File: src/rtl/uart_pkg.sv
// rtl/uart_pkg.sv - shared state type and width helpers for the UART receive path
//
// Purpose: state enumeration for uart_rx_ctrl plus constant functions that
// size the bit timer counter and the data bit index from module parameters.
// Ports: none (package).
package uart_pkg;

  // PARITY is always declared so the encoding does not change with the build.
  typedef enum logic [2:0] {
    IDLE   = 3'd0,
    START  = 3'd1,
    DATA   = 3'd2,
    PARITY = 3'd3,
    STOP   = 3'd4
  } rx_state_t;

  // Bits needed to hold any value 0..n-1, never less than one bit.
  function automatic int cnt_width(input int n);
    return (n > 2) ? $clog2(n) : 1;
  endfunction

  // Width of the bit timer count: $clog2(CLKS_PER_BIT).
  function automatic int timer_width(input int clks_per_bit);
    return cnt_width(clks_per_bit);
  endfunction

  // Width of the data bit index: 0..DATA_BITS-1.
  function automatic int index_width(input int data_bits);
    return cnt_width(data_bits);
  endfunction

endpackage

File: src/rtl/uart_rx_ctrl_bit_timer.sv
// rtl/uart_rx_ctrl_bit_timer.sv - restartable cycle timer used as the UART RX time base
//
// Purpose: counts clk cycles from 0 up to limit and pulses tick for one cycle
// when the count equals limit, then wraps to 0. restart forces the count back
// to 0 so the next tick comes limit+1 cycles later.
// Ports:
//   clk     - system clock, rising edge
//   rst     - synchronous active-high reset
//   restart - clear the count this cycle
//   limit   - terminal count (tick when count == limit)
//   tick    - one-cycle terminal count pulse
module bit_timer #(
  parameter int W = 10
) (
  input  logic         clk,
  input  logic         rst,
  input  logic         restart,
  input  logic [W-1:0] limit,
  output logic         tick
);

  logic [W-1:0] cnt_q;
  logic [W-1:0] cnt_d;

  assign tick = (cnt_q == limit);

  always_comb begin
    cnt_d = cnt_q + W'(1);
    if (restart || tick) begin
      cnt_d = '0;
    end
  end

  always_ff @(posedge clk) begin
    if (rst) begin
      cnt_q <= '0;
    end else begin
      cnt_q <= cnt_d;
    end
  end

endmodule

File: src/rtl/uart_rx_ctrl.sv
// rtl/uart_rx_ctrl.sv - UART receive controller: start detect, mid-bit sampling, framing checks
//
// Purpose: synchronises rx, detects the start edge, samples start/data/stop
// bits at mid-bit instants scheduled by bit_timer and presents each good word
// on data with a one-cycle valid strobe; a low stop bit gives frame_err.
// Optional feature macro: UART_RX_PARITY_EN adds an even parity bit between
// the data and stop bits and the parity_err output.
// Ports:
//   clk        - system clock, rising edge
//   rst        - synchronous active-high reset
//   rx         - asynchronous serial line, idles high
//   data       - last correctly framed word
//   valid      - one-cycle pulse when data updates
//   frame_err  - one-cycle pulse when the stop bit samples low
//   parity_err - one-cycle pulse on even parity mismatch (UART_RX_PARITY_EN only)
//   busy       - high while a frame is in progress
module uart_rx_ctrl
  import uart_pkg::*;
#(
  parameter int CLKS_PER_BIT = 868,
  parameter int DATA_BITS    = 8
) (
  input  logic                 clk,
  input  logic                 rst,
  input  logic                 rx,
  output logic [DATA_BITS-1:0] data,
  output logic                 valid,
  output logic                 frame_err,
`ifdef UART_RX_PARITY_EN
  output logic                 parity_err,
`endif
  output logic                 busy
);

  localparam int CW   = timer_width(CLKS_PER_BIT);
  localparam int IW   = index_width(DATA_BITS);
  localparam int HALF = CLKS_PER_BIT / 2;

  localparam logic [CW-1:0] LIM_HALF = CW'(HALF - 1);
  localparam logic [CW-1:0] LIM_BIT  = CW'(CLKS_PER_BIT - 1);
  localparam logic [IW-1:0] LAST_IDX = IW'(DATA_BITS - 1);

  // Synchroniser and edge history; all idle high.
  logic rx_meta_q;
  logic rx_s_q;
  logic rx_prev_q;

  // sync_fill_q[1] marks that rx_s_q holds a real post-reset pin sample, so a
  // line that is low at reset release cannot look like a falling edge.
  logic [1:0] sync_fill_q;
  logic       armed_q;

  rx_state_t            state_q;
  logic [IW-1:0]        bit_idx_q;
  logic [DATA_BITS-1:0] shift_q;
  logic [DATA_BITS-1:0] data_q;
  logic                 valid_q;
  logic                 frame_err_q;
  logic                 busy_q;
`ifdef UART_RX_PARITY_EN
  logic                 parity_err_q;
  logic                 par_bad_q;
`endif

  logic          fall;
  logic          tick;
  logic          restart;
  logic [CW-1:0] limit;

  always_ff @(posedge clk) begin
    if (rst) begin
      rx_meta_q   <= 1'b1;
      rx_s_q      <= 1'b1;
      rx_prev_q   <= 1'b1;
      sync_fill_q <= 2'b00;
      armed_q     <= 1'b0;
    end else begin
      rx_meta_q   <= rx;
      rx_s_q      <= rx_meta_q;
      rx_prev_q   <= rx_s_q;
      sync_fill_q <= {sync_fill_q[0], 1'b1};
      armed_q     <= armed_q | (sync_fill_q[1] & rx_s_q);
    end
  end

  assign fall = armed_q & rx_prev_q & ~rx_s_q;

  // The timer restarts on leaving IDLE and on every sample tick, so each
  // sample lands a full limit+1 cycles after the previous state entry.
  assign restart = (state_q == IDLE) ? fall : tick;
  assign limit   = (state_q == START) ? LIM_HALF : LIM_BIT;

  bit_timer #(
    .W(CW)
  ) u_bit_timer (
    .clk    (clk),
    .rst    (rst),
    .restart(restart),
    .limit  (limit),
    .tick   (tick)
  );

  always_ff @(posedge clk) begin
    if (rst) begin
      state_q      <= IDLE;
      bit_idx_q    <= '0;
      shift_q      <= '0;
      data_q       <= '0;
      valid_q      <= 1'b0;
      frame_err_q  <= 1'b0;
      busy_q       <= 1'b0;
`ifdef UART_RX_PARITY_EN
      parity_err_q <= 1'b0;
      par_bad_q    <= 1'b0;
`endif
    end else begin
      valid_q     <= 1'b0;
      frame_err_q <= 1'b0;
`ifdef UART_RX_PARITY_EN
      parity_err_q <= 1'b0;
`endif
      case (state_q)
        IDLE: begin
          if (fall) begin
            state_q <= START;
            busy_q  <= 1'b1;
          end
        end
        START: begin
          if (tick) begin
            if (!rx_s_q) begin
              state_q   <= DATA;
              bit_idx_q <= '0;
            end else begin
              // Start bit gone by mid-bit: a glitch, drop silently.
              state_q <= IDLE;
              busy_q  <= 1'b0;
            end
          end
        end
        DATA: begin
          if (tick) begin
            // LSB arrives first, so shifting right leaves it at bit 0.
            shift_q   <= {rx_s_q, shift_q[DATA_BITS-1:1]};
            bit_idx_q <= bit_idx_q + IW'(1);
            if (bit_idx_q == LAST_IDX) begin
`ifdef UART_RX_PARITY_EN
              state_q <= PARITY;
`else
              state_q <= STOP;
`endif
            end
          end
        end
`ifdef UART_RX_PARITY_EN
        PARITY: begin
          if (tick) begin
            // Even parity: data bits plus parity bit must XOR to 0.
            par_bad_q <= ^{shift_q, rx_s_q};
            state_q   <= STOP;
          end
        end
`endif
        STOP: begin
          if (tick) begin
            state_q <= IDLE;
            busy_q  <= 1'b0;
            if (!rx_s_q) begin
              frame_err_q <= 1'b1;
`ifdef UART_RX_PARITY_EN
            end else if (par_bad_q) begin
              parity_err_q <= 1'b1;
`endif
            end else begin
              valid_q <= 1'b1;
              data_q  <= shift_q;
            end
          end
        end
        default: begin
          state_q <= IDLE;
          busy_q  <= 1'b0;
        end
      endcase
    end
  end

  assign data      = data_q;
  assign valid     = valid_q;
  assign frame_err = frame_err_q;
  assign busy      = busy_q;
`ifdef UART_RX_PARITY_EN
  assign parity_err = parity_err_q;
`endif

endmodule

File: config.mk
export PLATFORM = ihp-sg13g2
export DESIGN_NAME = uart_rx_ctrl
export DESIGN_NICKNAME = d
export VERILOG_FILES = /design/src/rtl/uart_pkg.sv /design/src/rtl/uart_rx_ctrl_bit_timer.sv /design/src/rtl/uart_rx_ctrl.sv
export SDC_FILE = /design/constraint.sdc
export NUM_CORES = 1
export LEC_CHECK = 0
export BUFFER_PORTS_ARGS = -buffer_cell sg13g2_buf_2
export CORE_MARGIN = 24
export CORE_UTILIZATION = 55
export CTS_BUF_LIST = sg13g2_buf_8
export CTS_CLUSTER_SIZE = 4
export DETAILED_ROUTE_END_ITERATION = 8
export PLACE_DENSITY = 0.77
export SLEW_MARGIN = 20
export SYNTH_ARGS = -nofsm -noshare
export SYNTH_HDL_FRONTEND = slang
export SYNTH_SLANG_ARGS = --single-unit
File: constraint.sdc
create_clock -name clk -period 1.43 [get_ports clk]
set_input_delay 0.143 -clock clk [delete_from_list [all_inputs] [get_ports clk]]
set_output_delay 0.143 -clock clk [all_outputs]
set_load 0.02 [all_outputs]
==> metrics.txt, run 1 <==
routed vias 1360; Hold/Removal Path Class input pin to register; Distinct cells, synth 28; Critical Path End Type register; Vias/cell slightly above 5; area occupied by multi-input gates 0.001344 mm²; TritonCTS Buffers 9; final setup fails 0; Core Region 0.006024 mm²; first-pass GRT wire length 8.114 mm; main flop type after synthesis dfrbpq_1; Die W 127.7 µm; tap cell count 0; Synth top area share 57.48%; Synth area leaders dfrbpq_1 57%, a21oi_1 4.4%, mux2_1 4.2%; PwrDens 578.3 mW/mm²; CP Max Fanout 8; IO Port Bufs 13; status finished clean; cts hold-fix bufs 0; CTS tree done; fmax between 700 and 800 MHz; Final min period ~1.3 ns; final-report hold violation count 0; Die H 127.7 µm; Overflow after GRT 0; row cnt 20; largest area contributor in the netlist dfrbpq_1; H-tree depth 3; Root Buffer Master buf_8; share of cells above drive strength 1 10.15%; final wirelength about 4.8 mm; actual slew at the worst max-slew pin slightly below 0.2 ns; register area 0.002009 mm²; drt wl/cell 18.04 µm; syn_area_per_cell between 15 and 20 µm²; DRC Markers 0; r2r setup slk approximately 0.12 ns; Pwr Total approximately 2.4 mW; post-synthesis cell count about 190; worst IR drop on VDD between 0.004 and 0.005 V; initial antenna violation count 0; CP Launch Type register; #FFs+latches synth ~40; clock-pin slew on the worst setup and hold paths 0.03 ns; total of max-cap violations 0; Iteration-0 DRC Markers 128; overall routing resource usage 4.485%; max-fanout violation count 0; critical path arrival 1.36 ns; CP Class register to register; vias in the first global route 1404; Initial Util between 50% and 60%; hold_ws 0.1334 ns; ant diodes 0; top-count cell post-synth dfrbpq_1; largest net degree at the start of global routing 9; DRT Pass-1 Iters 4; Layout area overhead 18.80%; Clk Latency, worst-skew pair 0.17 ns; area of the die 0.01631 mm²; clk buf depth 2; sequential area share after synthesis a little under three fifths; Synth top cells by count 41 x dfrbpq_1, 18 x nand2_1, 17 x a21oi_1, 17 x nor2_1, 13 x and2_1; Nets ~260; Post-DRT Antenna Nets 0; required time worst endpoint 1.48 ns; gp weighted congestion about 0.44; Slew Limit Headroom 92.15%; post-DP HPWL 3.633 mm; FILL cells 298; I/O pins 14; Max Slew Vio Count 0; clock skew roughly 0.0015 ns; LEAKAGE about 140 nW; cell area after synthesis between 0.003 and 0.004 mm²; Ys Warns 1; Final period util about nine tenths; total clock sinks 41
final cells by class:
cell class / count / area share, %
Multi-Input combinational cell: 135 / 32.39
Inverter: 8 / 1.049
Sequential cell: 41 / 48.38
Clock buffer: 9 / 5.114
Tie cell: 41 / 7.168
Timing Repair Buffer: 25 / 4.983
Clock inverter: 7 / 0.9178
layout by cell type, fill, tap and decap left out, types with 5 or more instances in the layout:
master    Yosys  final
dfrbpq_1     41     41
tiehi         1     41
nand2_1      18     18
nor2_1       17     17
a21oi_1      17     17
inv_1         8     15
buf_2         1     14
and2_1       13     13
buf_1         2     11
nand2b_1     10     10
buf_8         1      9
o21ai_1       8      8
mux2_1        8      8
nand3_1       6      6
xnor2_1       6      6
nor3_1        5      5
per-layer routing:
metal,vias up,global-route usage (%),wire length [µm]
Metal5,-,0,0
Metal2,564,12.06,2766
Metal3,12,6.545,1974
Metal1,784,-,-
Metal4,0,0,58
power by group:
part	total [mW]	switching [mW]	internal [mW]
Combinational	0.0531	0.0361	0.0171
Clock	0.773	0.296	0.477
Sequential	1.57	0.00967	1.57
state kept, by name, summed over array words and instances (netlist names):
name and count:
u_bit_timer.cnt_q 10, data 8, shift_q 8, bit_idx_q 3, state_q 3, sync_fill_q 2
armed_q 1, busy 1, frame_err 1, rx_meta_q 1, rx_prev_q 1, rx_s_q 1
valid 1
through the flow:
step	util [%]	TNS, ns	instance area (µm²)	setup WS (ns)	std cells
finish	68.92	0	4151	0.1225	266
global route	68.92	-0.01466	4151	-0.009182	266
CTS	68.77	0	4142	0.05799	265
detailed placement	64.61	0	3892	0.06387	249
global placement	64.61	0	3892	0.1266	249
floorplan	-	0	3785	0.2382	232
cell families after synthesis:
group	after synthesis	share of synthesized area (%)
xor+xnor	9	3.738
mux	9	4.725
flops	41	57.48
buf+inv	15	3.842
other cells	1	0.2077
compound gates	25	6.490
simple gates	92	23.52
what timing repair did:
action,CTS,global route
endpoints found under the setup margin,0,10
hold endpoints to repair,0,0
resized for setup,0,0
setup buffers,0,1
path summary, 6_finish.rpt:
path	cells after the start	to	startpoint
worst min-delay path	2	busy	rst
worst max register to register	8	u_bit_timer.cnt_q[6]	u_bit_timer.cnt_q[5]
worst max-delay path	8	u_bit_timer.cnt_q[6]	u_bit_timer.cnt_q[5]
worst min register to register	1	sync_fill_q[1]	sync_fill_q[0]
critical path: stages (launching register included):
cell,delay (ns)
dfrbpq_1,0.22
and2_1,0.12
nand4_1,0.11
buf_2,0.12
mux2_2,0.15
or2_1,0.20
nand2_2,0.12
buf_1,0.12
nor2_1,0.05
(Power assumes the default switching activity.)
==> run 2: changes to the inputs <==
--- a/config.mk
+++ b/config.mk
@@ -6,12 +6,14 @@
 export NUM_CORES = 1
 export LEC_CHECK = 0
 export BUFFER_PORTS_ARGS = -buffer_cell sg13g2_buf_2
+export CELL_PAD_IN_SITES_DETAIL_PLACEMENT = 0
+export CELL_PAD_IN_SITES_GLOBAL_PLACEMENT = 1
 export CORE_MARGIN = 24
-export CORE_UTILIZATION = 55
+export CORE_UTILIZATION = 50
 export CTS_BUF_LIST = sg13g2_buf_8
 export CTS_CLUSTER_SIZE = 4
 export DETAILED_ROUTE_END_ITERATION = 8
-export PLACE_DENSITY = 0.77
+export PLACE_DENSITY = 0.84
 export SLEW_MARGIN = 20
 export SYNTH_ARGS = -nofsm -noshare
 export SYNTH_HDL_FRONTEND = slang
==> metrics.txt, run 2 (synthesized netlist as in run 1, its figures left out) <==
Core Region 0.006630 mm² (+10%); clk buf depth 2 (unchanged); Die H 131.6 µm (+3.0%); Overflow after GRT 0 (unchanged); final-report hold violation count 0 (unchanged); R2R Path End state_q[0]; H-tree depth 3 (unchanged); Largest register FFs 10 (unchanged); Hold Path End rx_meta_q; I/O pins 14 (unchanged); post-CTS setup buffers 0 (unchanged); R2R Path Start u_bit_timer.cnt_q[5]; Top reg by flops u_bit_timer.cnt_q; CP Class register to register; Placed Instances 249 (unchanged); LEAKAGE 172.9 nW (+26%); DRC Markers 0 (unchanged); Clk Latency, worst-skew pair 0.17 ns (about the same); gp weighted congestion 0.4725 (+6.7%); Nets 264 (unchanged); hold_ws 0.1346 ns (+0.001248 ns); Slew Limit Headroom 91.40% (-0.74 points); Finished Layout Cells 266 (unchanged); Critical Path Source u_bit_timer.cnt_q[5]; Root Buffer Master buf_8; Worst R2R Path Depth 8 (unchanged); IO Port Bufs 13 (unchanged); Final period util 87.60% (-3.8 points); largest net degree at the start of global routing 9 (unchanged); CTS tree done; share of cells above drive strength 1 10.53% (+0.38 points); Die W 131.6 µm (+3.0%); hold depth 2 (unchanged); cts repair resizes 0 (unchanged); Iteration-0 DRC Markers 87 (-32%); fmax 798.3 MHz (+4.4%); RSZ-0062 raised after global routing false; actual slew at the worst max-slew pin 0.2156 ns (+0.01868 ns); max-fanout violation count 0 (unchanged); hold_sp rx; routed vias 1349 (-0.81%); Post-DRT Antenna Nets 0 (unchanged); routed wl Metal3 2.161 mm (+9.5%); row cnt 21 (+5.0%); Post-Route Setup TNS 0 ns (unchanged); CP Max Fanout 8 (unchanged); critical path arrival 1.30 ns (-0.06 ns); Initial Util 52.71% (-5.3 points); Metal4 WL 47 µm (-19%); CP Launch Type register; tap cell count 0 (unchanged); post-DP HPWL 3.664 mm (+0.84%); cts hold-fix bufs 0 (unchanged); first-pass GRT wire length 8.517 mm (+5.0%); r2r setup slk 0.18 ns (+0.05 ns); Max Slew Vio Count 0 (unchanged); fin util 62.94% (-6.0 points); total of max-cap violations 0 (unchanged); final setup fails 0 (unchanged); required time worst endpoint 1.48 ns (about the same); clock-pin slew on the worst setup and hold paths 0.03 ns (about the same); most frequent cells in the layout 41 x dfrbpq_1, 41 x tiehi, 18 x nand2_1, 17 x nor2_1, 17 x a21oi_1; initial antenna violation count 0 (unchanged); Pwr Total 2.417 mW (+0.67%); DRT Pass-1 Iters 4 (unchanged); Critical Path End Type register; Final min period 1.253 ns (-0.05477 ns); worst IR drop on VDD 0.005635 V (+30%); Layout area overhead 19.42%; overall routing resource usage 4.417% (-0.068 points); TritonCTS Buffers 9 (unchanged); Vias/cell 5.071 (-0.81%); area of the die 0.01732 mm² (+6.2%); final wirelength 4.883 mm (+1.8%); clock skew 0.003555 ns (+0.002070 ns); Metal2 WL 2.675 mm (-3.3%); status finished clean; PwrDens 579.1 mW/mm² (+0.15%); total clock sinks 41 (unchanged); Hold/Removal Path Class input pin to register; drt wl/cell 18.36 µm (+1.8%); vias in the first global route 1424 (+1.4%); ant diodes 0 (unchanged)
-- run 2: through the flow --
step,cell area (µm²),setup slack [ns]
after floorplan,3785,0.2382
after global placement,3908,0.1364
after detailed placement,3908,0.1118
after CTS,4159,0.1030
after global routing,4173,0.08184
final,4173,0.1773
-- run 2: worst max path at each step --
stage                       to  slack (ns)
floorplan           state_q[1]        0.24
global placement    state_q[0]        0.14
detailed placement  state_q[0]        0.11
CTS                 state_q[0]        0.10
global route           data[0]        0.08
finish              state_q[0]        0.18
-- run 2: critical path: stages, from the launching register on --
cell and delay, ns:
dfrbpq_1 0.22, and2_1 0.11, nand4_1 0.12, buf_4 0.11, mux2_2 0.14, or2_1 0.19
buf_1 0.12, a21oi_1 0.08, nor4_1 0.04
-- run 2: where the power goes --
group	internal [mW]	total [mW]	switching [mW]
combinational	0.0195	0.0559	0.0364
sequential	1.57	1.57	0.00947
clock	0.477	0.786	0.309
-- run 2: routing by layer --
| metal | global-route usage, % | share of wire, % |
|---|---|---|
| Metal5 | 0 | 0 |
| Metal4 | 0 | 0.96 |
| Metal3 | 6.975 | 44 |
| Metal2 | 11.18 | 55 |
-- run 2: final cells by class --
type,count,area [µm²]
Fill cell,342,2457
Inverter,8,43.55
Clock inverter,7,38.10
Multi-Input combinational cell,135,1344
Clock buffer,9,212.3
Timing Repair Buffer,25,228.6
Tie cell,41,297.6
Sequential cell,41,2009
==> run 3: changes to the inputs <==
--- a/config.mk
+++ b/config.mk
@@ -6,14 +6,14 @@
 export NUM_CORES = 1
 export LEC_CHECK = 0
 export BUFFER_PORTS_ARGS = -buffer_cell sg13g2_buf_2
-export CELL_PAD_IN_SITES_DETAIL_PLACEMENT = 0
+export CELL_PAD_IN_SITES_DETAIL_PLACEMENT = 1
 export CELL_PAD_IN_SITES_GLOBAL_PLACEMENT = 1
 export CORE_MARGIN = 24
 export CORE_UTILIZATION = 50
 export CTS_BUF_LIST = sg13g2_buf_8
 export CTS_CLUSTER_SIZE = 4
 export DETAILED_ROUTE_END_ITERATION = 8
-export PLACE_DENSITY = 0.84
+export PLACE_DENSITY_LB_ADDON = 0.1
 export SLEW_MARGIN = 20
 export SYNTH_ARGS = -nofsm -noshare
 export SYNTH_HDL_FRONTEND = slang
==> metrics.txt, run 3 (synthesized netlist as in run 1, its figures left out) <==
DRC Markers 0 (unchanged); largest net degree at the start of global routing 9 (unchanged); commonest non-fill, non-tap cell in the layout tiehi; Critical Path End Type register; Initial Util 52.71% (unchanged); clk buf depth 2 (unchanged); Layout area overhead 19.21%; Hold/Removal Path Class input pin to register; Comb power frac 2.3% (about the same); routed wl Metal3 2.329 mm (+7.8%); Metal3 Track Usage GR 7.259% (+0.28 points); hold_ws 0.1024 ns (-0.03226 ns); vias in the first global route 1558 (+9.4%); share of cells above drive strength 1 11.61% (+1.1 points); Metal4 WL 103 µm (+120%); worst IR drop on VDD 0.003404 V (-40%); routed vias 1430 (+6.0%); DRT Pass-1 Iters 4 (unchanged); max-fanout violation count 0 (unchanged); clock share of power 32.5% (about the same); H-tree depth 3 (unchanged); CP Launch Type register; initial antenna violation count 0 (unchanged); Die W 131.6 µm (unchanged); total clock sinks 41 (unchanged); Post-DP Area 0.003894 mm² (-0.37%); LEAKAGE 141.4 nW (-18%); RSZ-0062 raised after global routing true; status finished clean; drt wl/cell 22.65 µm (+23%); CTS tree done; CP Class register to register; overall routing resource usage 5.235% (+0.82 points); Post-DRT Antenna Nets 0 (unchanged); clock-pin slew on the worst setup and hold paths 0.03 ns (about the same); Metal2 WL 3.614 mm (+35%); final-report hold violation count 0 (unchanged); switching power 0.3556 mW (about the same); final setup fails 0 (unchanged); I/O pins 14 (unchanged); Die H 131.6 µm (unchanged); cts hold-fix bufs 0 (unchanged); first-pass GRT wire length 10.12 mm (+19%); post-DP HPWL 4.459 mm (+22%); actual slew at the worst max-slew pin 0.2427 ns (+0.02709 ns); clock skew 0.002841 ns (-0.0007131 ns); total of max-cap violations 0 (unchanged); required time worst endpoint 1.47 ns (about the same); Largest register FFs 10 (unchanged); gp weighted congestion 0.4825 (+2.1%); Max Slew Vio Count 0 (unchanged); CP Max Fanout 8 (unchanged); Most Crowded Layer GR Metal2; fmax 721.7 MHz (-9.6%); Clk Latency, worst-skew pair 0.17 ns (about the same); TritonCTS Buffers 9 (unchanged); IO Port Bufs 13 (unchanged); global routing usage on Metal4 0% (unchanged); tap cell count 0 (unchanged); Flop pwr share 65.2% (about the same); row cnt 21 (unchanged); ant diodes 0 (unchanged); Int Pwr 2.059 mW (about the same); Top reg by flops u_bit_timer.cnt_q; Overflow after GRT 0 (unchanged); final wirelength 6.047 mm (+24%); PwrDens 579.7 mW/mm² (+0.10%); Final period util 96.90% (+9.3 points); Root Buffer Master buf_8; Metal2 usage 14.56% (+3.4 points); Post-Layout Inst Area 0.004166 mm² (-0.17%); area of the die 0.01732 mm² (unchanged); Worst Slack Setup Final 0.04439 ns (-0.1329 ns); Core Region 0.006630 mm² (unchanged); critical path arrival 1.43 ns (+0.13 ns); Vias/cell 5.356 (+5.6%); Iteration-0 DRC Markers 121 (+39%); Final min period 1.386 ns (+0.1329 ns); sw frac 14.72% (+0.024 points); most frequent cells in the layout 41 x tiehi, 40 x dfrbpq_1, 18 x nand2_1, 17 x nor2_1, 17 x a21oi_1; post-place setup slack 0.05655 ns (-0.05527 ns); Nets 265 (+0.38%); Slew Limit Headroom 90.32% (-1.1 points)
-- run 3: changes by cell type in the layout (fill, tap and decap cells not counted), sizes merged --
cell | before | now
buf | 34 | 35
-- run 3: repair_timing --
action | 4_1_cts | 5_1_grt
gates resized for setup | 0 | 4
setup buffers | 0 | 2
setup endpoints to repair | 0 | 29
-- run 3: worst paths after layout --
path	startpoint	depth (start not counted)	slack, ns	end
worst min register to register	sync_fill_q[0]	1	0.27	sync_fill_q[1]
worst max-delay path	u_bit_timer.cnt_q[6]	7	0.04	state_q[0]
worst min-delay path	rst	2	0.10	busy
worst max register to register	u_bit_timer.cnt_q[6]	7	0.04	state_q[0]
-- run 3: worst max-delay path, stage by stage (launching register included) --
cell and delay (ns):
dfrbpq_1 0.22, and2_1 0.13, nand4_1 0.23, mux2_2 0.22, or2_2 0.20, buf_1 0.11
a21oi_1 0.09, nor4_1 0.06
-- run 3: power by group through the flow --
stage          Combinational [mW]  Sequential, mW  Clock [mW]
6_report                   0.0555            1.58       0.784
5_1_grt                    0.0651            1.58       0.856
4_1_cts                    0.0538            1.58       0.801
3_5_place_dp               0.0533            1.59           0
3_3_place_gp               0.0510            1.59           0
2_1_floorplan              0.0385            1.59           0
-- run 3: final cells by class --
| cell class | instances | area (µm²) |
|---|---|---|
| Fill cell | 448 | 2464 |
| Sequential cell | 41 | 2010 |
| Multi-Input combinational cell | 135 | 1346 |
| Tie cell | 41 | 297.6 |
| Timing Repair Buffer | 26 | 217.7 |
| Clock buffer | 9 | 212.3 |
| Inverter | 8 | 43.55 |
| Clock inverter | 7 | 38.10 |
-- run 3: metal layers --
layer   up-vias  share of wire, %
Metal1      780                 -
Metal2      628                60
Metal3       22                39
Metal4        0               1.7
Metal5        -                 0
-- run 3: stage by stage --
step,cells,setup TNS [ns],power (mW),utilization [%]
after detailed placement,249,0,1.642,58.73
after floorplan,232,0,1.626,-
after CTS,265,0,2.430,62.51
after global routing,267,-0.2379,2.497,62.84
after global placement,249,0,1.639,58.73
final,267,0,2.415,62.84
